==> src/rtl/partition_pointer_unit.sv <==
// Hoare partition pointer engine: up-counting i and down-counting j converge over [lo, hi].
// Latency: start to done is 4 cycles minimum (1 cycle when lo >= hi), plus scan steps and swap waits.
// Backpressure: swap_req is held until swap_done is sampled; start is ignored while busy.
module partition_pointer_unit #(
  parameter int ADDR_W = 5
) (
  input  logic              clk,
  input  logic              reset,
  input  logic              start,
  input  logic [ADDR_W-1:0] lo,
  input  logic [ADDR_W-1:0] hi,
  input  logic              lt_pivot,
  input  logic              gt_pivot,
  input  logic              swap_done,
  output logic [ADDR_W-1:0] addr_i,
  output logic [ADDR_W-1:0] addr_j,
  output logic              swap_req,
  output logic              busy,
  output logic              done,
  output logic [ADDR_W-1:0] split,
  output logic [ADDR_W-1:0] swap_count
);

  typedef enum logic [2:0] {
    S_IDLE   = 3'd0,
    S_SCAN_I = 3'd1,
    S_SCAN_J = 3'd2,
    S_CHECK  = 3'd3,
    S_SWAP   = 3'd4,
    S_DONE   = 3'd5
  } state_t;

  localparam logic [ADDR_W-1:0] ONE = {{(ADDR_W-1){1'b0}}, 1'b1};

  state_t            r_state;
  state_t            w_state_nxt;
  logic [ADDR_W-1:0] r_i;
  logic [ADDR_W-1:0] r_j;
  logic [ADDR_W-1:0] r_split;
  logic [ADDR_W-1:0] r_swap_cnt;
  logic [ADDR_W-1:0] w_i_nxt;
  logic [ADDR_W-1:0] w_j_nxt;
  logic [ADDR_W-1:0] w_split_nxt;
  logic [ADDR_W-1:0] w_swap_cnt_nxt;
  logic              w_swap_req;
  logic              w_done;

  // State and datapath registers; reset abandons any partition in flight.
  always_ff @(posedge clk) begin
    if (reset) begin
      r_state    <= S_IDLE;
      r_i        <= '0;
      r_j        <= '0;
      r_split    <= '0;
      r_swap_cnt <= '0;
    end else begin
      r_state    <= w_state_nxt;
      r_i        <= w_i_nxt;
      r_j        <= w_j_nxt;
      r_split    <= w_split_nxt;
      r_swap_cnt <= w_swap_cnt_nxt;
    end
  end

  // Next-state, pointer updates and Moore outputs; everything holds unless a transition moves it.
  always_comb begin
    w_state_nxt    = r_state;
    w_i_nxt        = r_i;
    w_j_nxt        = r_j;
    w_split_nxt    = r_split;
    w_swap_cnt_nxt = r_swap_cnt;
    w_swap_req     = 1'b0;
    w_done         = 1'b0;
    case (r_state)
      S_IDLE: begin
        if (start) begin
          w_i_nxt        = lo;
          w_j_nxt        = hi;
          w_swap_cnt_nxt = '0;
          if (lo >= hi) begin
            // Zero- or one-element range: already partitioned.
            w_split_nxt = lo;
            w_state_nxt = S_DONE;
          end else begin
            w_state_nxt = S_SCAN_I;
          end
        end
      end
      S_SCAN_I: begin
        if (lt_pivot) w_i_nxt = r_i + ONE;
        else          w_state_nxt = S_SCAN_J;
      end
      S_SCAN_J: begin
        if (gt_pivot) w_j_nxt = r_j - ONE;
        else          w_state_nxt = S_CHECK;
      end
      S_CHECK: begin
        if (r_i >= r_j) begin
          w_split_nxt = r_j;
          w_state_nxt = S_DONE;
        end else begin
          w_state_nxt = S_SWAP;
        end
      end
      S_SWAP: begin
        w_swap_req = 1'b1;
        if (swap_done) begin
          // i < j held on entry, so neither step can leave [lo, hi].
          w_i_nxt = r_i + ONE;
          w_j_nxt = r_j - ONE;
          if (r_swap_cnt != '1) w_swap_cnt_nxt = r_swap_cnt + ONE;
          w_state_nxt = S_SCAN_I;
        end
      end
      S_DONE: begin
        w_done      = 1'b1;
        w_state_nxt = S_IDLE;
      end
      default: begin
        w_state_nxt = S_IDLE;
      end
    endcase
  end

  assign addr_i     = r_i;
  assign addr_j     = r_j;
  assign split      = r_split;
  assign swap_count = r_swap_cnt;
  assign swap_req   = w_swap_req;
  assign done       = w_done;
  assign busy       = (r_state != S_IDLE);

endmodule
==> config.mk <==
export PLATFORM = ihp-sg13g2
export DESIGN_NAME = partition_pointer_unit
export DESIGN_NICKNAME = d
export VERILOG_FILES = /design/src/rtl/partition_pointer_unit.sv
export SDC_FILE = /design/constraint.sdc
export NUM_CORES = 1
export LEC_CHECK = 0
export BUFFER_PORTS_ARGS = -buffer_cell sg13g2_buf_2
export CAP_MARGIN = 15
export CORE_UTILIZATION = 55
export DETAILED_ROUTE_END_ITERATION = 10
export GPL_TIMING_DRIVEN = 0
export PLACE_DENSITY = 0.81
export RECOVER_POWER = 25
export SLEW_MARGIN = 20
export SYNTH_ARGS = -nofsm -noshare
export SYNTH_HDL_FRONTEND = slang
export SYNTH_SLANG_ARGS = --single-unit
==> constraint.sdc <==
create_clock -name clk -period 1.4 [get_ports clk]
set_clock_uncertainty 0.05 [all_clocks]
set_input_delay 0 -clock clk [delete_from_list [all_inputs] [get_ports clk]]
set_output_delay 0 -clock clk [all_outputs]
set_load 0.05 [all_outputs]
==> key figures, run 1 <==
Outcome
  – Outcome: completed

STA
  – Slew HR: 0.892
  – Slew @ Worst Pin: 0.271 ns
  – Final setup vio count: 0
  – Max-fanout violation count: 0
  – Period utilization: 0.968
  – Tmin final: 1.35 ns
  – Worst Setup Slack, final: 0.0454 ns
  – Fmax: 0.738 GHz
  – Final max-slew violation count: 0
  – Hold Vio Cnt, Final: 0
  – RSZ-0062 raised after global routing: true

Setup path
  – Crit Reg-Reg Startpoint: r_state[0]$_SDFFE_PP0P_
  – Crit-path max FO: 6
  – Max incr delay on CP: 0.20 ns
  – Reg-to-reg setup timing slack: 0.05 ns
  – Critical path capture point type: register
  – CP most frequent cell: nand3_1
  – WP data arrival: 1.36 ns
  – Critical Path, Cell by Cell: buf_8, nand3b_1, buf_4, buf_16, nor3_2, nand3_1, nand3_1, o21ai_1, buf_2, a221oi_1
  – CP top delay family: buffers and inverters
  – CP startpoint kind: register
  – Worst EP required: 1.40 ns
  – CP Class: reg2reg
  – Crit path from: r_state[0]$_SDFFE_PP0P_
  – R2R Path End: split[1]$_SDFFE_PP0P_
  – CP max-delay cell: dfrbpq_2
  – CP bufs+invs: 4
  – Reg2reg path depth: 10

Power and ir drop
  – Worst VDD drop: 6.48 mV
  – Leak: 88.4 nW
  – Clock power share: 0.109
  – Switch share: 0.371
  – Seq pwr share: 0.453
  – Comb power frac: 0.438
  – Total Power: 0.00259 W
  – Pwr dens: 689 nW/um^2
  – Internal power: 0.00163 W
  – Psw: 0.000960 W

Route
  – DRT Wirelength: 6410 um
  – Router iterations before antenna repair: 4
  – Via count: 1774
  – Initial drt markers: 136
  – Number of remaining DRC errors: 0
  – Routed Antenna Nets: 0
  – Via/cell ratio: 5.87
  – Avg WL per Cell: 21.2 um

Hold path
  – Worst Hold Depth: 4
  – Hold crit path type: in2reg
  – WHS Endpoint: r_state[2]$_SDFFE_PP0P_
  – HP Start: lt_pivot

Global route
  – Final global-route overflow total: 0
  – Gr usage total: 0.0779
  – Pin count of the biggest net entering global routing: 9
  – Global-route wire length before repair: 9890 um
  – Vias in the first global route: 1667
  – Initial antenna violation count: 0

CTS
  – Number of clock sinks: 23
  – Root Buffer: buf_4
  – Max H-tree Level: 2
  – Maximum clock path buffer count: 2
  – Clock latency on the worst-skew pair: 0.20 ns
  – TritonCTS clock tree: built
  – Clock transition at the registers of the reported paths: 0.05 ns
  – Num CTS Buffers: 5

Yosys
  – Register area share after synthesis: 0.385
  – Main synth FF type: dfrbpq_1
  – Area contributors post-synth: dfrbpq_1, o21ai_1, nor2_1
  – Synth Register Bits: 23
  – Synth area leader: dfrbpq_1
  – Yosys warning total: 1
  – Cells after synthesis: 214
  – Syn Area/Cell: 13.7 sq um
  – Synth cell types: 29
  – Top-area cell type share of the netlist area: 0.385
  – Synthesized area: 2930 sq um

Place
  – DPL Wire Length: 4850 um
  – Pre-CTS setup slack: -0.255 ns
  – DP Area: 3490 sq um
  – Number of I/O port buffers: 38
  – Placer Congestion: 0.503

Die
  – Rows: 18
  – Taps Inserted: 0
  – Core area: 4930 sq um
  – # IOs: 39
  – Height of the die: 108 um
  – Die width: 108 um
  – Initial Utilization: 0.594
  – Die Area: 11700 sq um

Cells and area
  – Filler Cell Count: 259
  – Diodes inserted: 0
  – Multi-input logic area: 1580 sq um
  – Layout cell share with drive strength beyond 1: 0.175
  – Reg area: 1130 sq um
  – Nets: 319
  – Commonest non-fill, non-tap cells in the layout: buf_2, buf_1, inv_1, o21ai_1, tiehi
  – Final Cell Area: 3760 sq um
  – Commonest non-fill, non-tap cell in the layout: buf_2
  – Layout area overhead: 28.4%

Run
  – MaxCap Viol Count: 0
==> worst max-delay path by stage <==
stage | end | depth (start not counted)
after floorplan | split[0]$_SDFFE_PP0P_ | 6
final | split[1]$_SDFFE_PP0P_ | 10
after CTS | addr_i[4]$_SDFFE_PP0P_ | 9
after detailed placement | split[1]$_SDFFE_PP0P_ | 10
after global routing | split[1]$_SDFFE_PP0P_ | 10
after global placement | split[1]$_SDFFE_PP0P_ | 6
==> logic make-up (layout without fill, tap and decap cells) <==
logic type	after synthesis	count (layout)	share of synthesized area
other	1	23	0.00248
AND/OR/NAND/NOR	88	88	0.260
XOR/XNOR	1	1	0.00496
buffers and inverters	32	98	0.0806
AO/OA/AOI/OAI	61	61	0.217
flip-flops	23	23	0.385
multiplexers	8	8	0.0496
==> synth_stat cells, types with 2 or more instances <==
cell type / n
nor2_2: 2
and2_1: 3
nor2_1: 22
inv_1: 22
a22oi_1: 12
a221oi_1: 9
a21o_1: 2
and3_1: 2
or2_1: 2
buf_1: 5
nand2_1: 16
nand2b_1: 7
buf_2: 2
o21ai_1: 23
buf_8: 2
a21oi_1: 14
nand3b_1: 4
nand3_1: 6
nor2b_1: 7
mux2_1: 8
dfrbpq_1: 23
nor3_1: 14
==> worst min-delay path, stage by stage <==
cell and delay [ns]:
buf_2 0.07, nand2_1 0.05, a21oi_1 0.10, nor3_1 0.04
==> power groups by stage <==
stage / registers, W / logic (W) / clock network [W]
floorplan: 0.00133 / 0.000634 / 0
finish: 0.00117 / 0.00113 / 0.000282
detailed placement: 0.00117 / 0.00108 / 0
CTS: 0.00116 / 0.00113 / 0.000290
global route: 0.00118 / 0.00123 / 0.000316
global placement: 0.00117 / 0.00105 / 0
==> timing repair <==
item	in CTS	in global routing
endpoints found under the setup margin	8	19
pin swaps	6	10
endpoints found under the hold margin	6	0
resized for setup	7	12
setup buffers	4	7
hold buffers	5	0
==> cell type report <==
type / count / share of cell area
Sequential cell: 23 / 0.301
Buffer: 8 / 0.0183
Inverter: 22 / 0.0319
Timing Repair Buffer: 62 / 0.164
Multi-Input combinational cell: 158 / 0.419
Clock buffer: 5 / 0.0193
Tie cell: 23 / 0.0444
Clock inverter: 1 / 0.00145
==> state kept, by name, summed over array words and instances, names as in the netlist <==
name        flops
swap_count      5
addr_j          5
r_state         3
split           5
addr_i          5
==> routing by layer <==
layer,GRT usage,wire length (um)
Metal5,0,0
Metal4,0,335
Metal3,0.112,2690
Metal2,0.212,3390
==> metrics by stage <==
step | instances | TNS [ns] | utilization | hold slack [ns]
floorplan | 236 | 0 | - | 0.00814
global placement | 274 | 0 | 0.696 | 0.116
detailed placement | 282 | -1.22 | 0.708 | 0.111
CTS | 297 | 0 | 0.754 | 0.0260
global route | 302 | -0.237 | 0.762 | 0.0611
finish | 302 | 0 | 0.762 | 0.0360
Note: power is estimated with default switching activity, not from simulation.
==> inputs of run 2 (changes only) <==
CELL_PAD_IN_SITES_DETAIL_PLACEMENT = 0   (was not set)
CELL_PAD_IN_SITES_GLOBAL_PLACEMENT = 2   (was not set)
CORE_UTILIZATION = 34   (was 55)
PLACE_DENSITY = not set   (was 0.81)
PLACE_DENSITY_LB_ADDON = 0.1   (was not set)
RECOVER_POWER = 50   (was 25)
==> key figures, run 2 (synthesis results as in run 1) <==
CTS
  – TritonCTS clock tree: built
  – Maximum clock path buffer count: 2 (unchanged)
  – Clock transition at the registers of the reported paths: 0.05 ns (about the same)
  – Clock latency on the worst-skew pair: 0.20 ns (about the same)
  – Num CTS Buffers: 5 (unchanged)
  – Number of clock sinks: 23 (unchanged)
  – Root Buffer: buf_4
  – Max H-tree Level: 2 (unchanged)

Setup path
  – Critical path capture point type: register
  – Critical Path, Cell by Cell: buf_8, nand3b_1, buf_4, buf_16, nor3_2, nand3_1, nand3_1, o21ai_1, buf_2, a221oi_1
  – Worst EP required: 1.40 ns (about the same)
  – CP Class: reg2reg
  – CP bufs+invs: 4 (unchanged)
  – Crit-path max FO: 5 (-1)
  – CP top delay family: buffers and inverters
  – Reg-to-reg setup timing slack: 0.06 ns (+0.02 ns)
  – CP max-delay cell: dfrbpq_2
  – CP most frequent cell: nand3_1
  – Max incr delay on CP: 0.22 ns (+0.02 ns)
  – WP data arrival: 1.33 ns (-0.03 ns)
  – CP startpoint kind: register

Route
  – Initial drt markers: 63 (-54%)
  – Routed Antenna Nets: 0 (unchanged)
  – Via count: 1637 (-7.7%)
  – Number of remaining DRC errors: 0 (unchanged)
  – DRT Wirelength: 6620 um (+3.2%)
  – Router iterations before antenna repair: 4 (unchanged)
  – Via/cell ratio: 5.51 (-6.2%)
  – Avg WL per Cell: 22.3 um (+4.9%)

Hold path
  – Hold crit path type: in2reg

Die
  – # IOs: 39 (unchanged)
  – Die Area: 16300 sq um (+40%)
  – Taps Inserted: 0 (unchanged)
  – Core area: 8360 sq um (+70%)
  – Rows: 24 (+6)
  – Die width: 128 um (+18%)
  – Height of the die: 128 um (+18%)
  – Initial Utilization: 0.350 (-0.244)

Place
  – Number of I/O port buffers: 38 (unchanged)
  – Placer Congestion: 0.507 (+0.78%)
  – DPL Wire Length: 5340 um (+10%)
  – DP Cell Count: 282 (unchanged)

Cells and area
  – Commonest non-fill, non-tap cell in the layout: buf_1
  – Commonest non-fill, non-tap cells in the layout: buf_1, buf_2, inv_1, o21ai_1, tiehi
  – Post-Layout Cell Count: 297 (-1.7%)
  – Layout cell share with drive strength beyond 1: 0.152 (-0.0240)
  – Layout area overhead: 27.0%
  – Diodes inserted: 0 (unchanged)
  – Nets: 314 (-1.6%)

STA
  – Slew HR: 0.901 (+0.00939)
  – Hold Vio Cnt, Final: 0 (unchanged)
  – Fmax: 0.749 GHz (+1.4%)
  – Tmin final: 1.34 ns (-0.0192 ns)
  – Slew @ Worst Pin: 0.247 ns (-0.0235 ns)
  – RSZ-0062 raised after global routing: true
  – Max-fanout violation count: 0 (unchanged)
  – Final max-slew violation count: 0 (unchanged)
  – Worst hold slack: 0.0186 ns (-0.0174 ns)
  – Final setup vio count: 0 (unchanged)
  – Period utilization: 0.954 (-0.0137)

Power and ir drop
  – Pwr dens: 691 nW/um^2 (+0.43%)
  – Comb power frac: 0.435 (-0.003)
  – Clock power share: 0.111 (+0.002)
  – Leak: 300 nW (+240%)
  – Internal power: 0.00162 W (-0.71%)
  – Psw: 0.000955 W (-0.53%)
  – Switch share: 0.371 (+0.000398)
  – Worst VDD drop: 5.96 mV (-8.0%)
  – Seq pwr share: 0.455 (+0.002)

Global route
  – Pin count of the biggest net entering global routing: 9 (unchanged)
  – Gr usage total: 0.0584 (-0.0195)
  – Initial antenna violation count: 0 (unchanged)
  – Final global-route overflow total: 0 (unchanged)
  – Vias in the first global route: 1724 (+3.4%)
  – Global-route wire length before repair: 10500 um (+6.1%)

Run
  – MaxCap Viol Count: 0 (unchanged)

Outcome
  – Outcome: completed
[run 2: changes by cell type in the layout (fill, tap and decap cells not counted), sizes merged]
cell and delta:
buf -4, dlygate4sd3 -1
[run 2: worst paths after layout]
kind                            end                    start  depth (start not counted)
max           split[0]$_SDFFE_PP0P_  r_state[0]$_SDFFE_PP0P_                         10
min          addr_i[0]$_SDFFE_PP0P_                    lo[0]                          3
max reg2reg   split[0]$_SDFFE_PP0P_  r_state[0]$_SDFFE_PP0P_                         10
min reg2reg   split[2]$_SDFFE_PP0P_    split[2]$_SDFFE_PP0P_                          2
[run 2: power groups by stage]
stage / Sequential (W) / Clock [W] / Combinational, W
2_1_floorplan: 0.00133 / 0 / 0.000634
3_3_place_gp: 0.00117 / 0 / 0.00108
3_5_place_dp: 0.00117 / 0 / 0.00110
4_1_cts: 0.00117 / 0.000305 / 0.00113
5_1_grt: 0.00119 / 0.000335 / 0.00124
6_report: 0.00117 / 0.000285 / 0.00112
[run 2: tightest hold or removal path, stage by stage]
cell,delay [ns]
buf_2,0.08
a21oi_1,0.07
a221oi_1,0.07
[run 2: per-stage QoR]
step                area [sq um]  total power [W]  setup WS, ns  utilization  TNS, ns
floorplan                   3090          0.00197         0.101            -        0
global placement            3430          0.00226       -0.0328        0.411  -0.0789
detailed placement          3490          0.00227        -0.317        0.418    -1.85
CTS                         3690          0.00260        0.0234        0.442        0
global route                3720          0.00276       -0.0436        0.445   -0.151
finish                      3720          0.00257        0.0646        0.445        0
[run 2: what timing repair did]
item / CTS / global route
gates resized for setup: 12 / 7
hold endpoints to repair: 5 / 0
pin swaps: 7 / 8
endpoints found under the setup margin: 13 / 10
setup buffers: 3 / 3
hold buffers: 4 / 0
[run 2: final cells by class]
type	instances	area, sq um
buffer	9	94.3
clock buffer	5	72.6
clock inverter	1	5.44
fill	554	4640
inverter	22	120
multi-input combinational	158	1580
sequential	23	1130
tie	23	167
timing repair buffer	56	544
[run 2: per-layer routing]
metal   GRT usage  wire length (um)  vias up  part of all wire
Metal1          -                 -      912                 -
Metal2      0.141              3540      710              0.53
Metal3     0.0971              2970       15              0.45
Metal4          0               109        0             0.016
Metal5          0                 0        -                 0
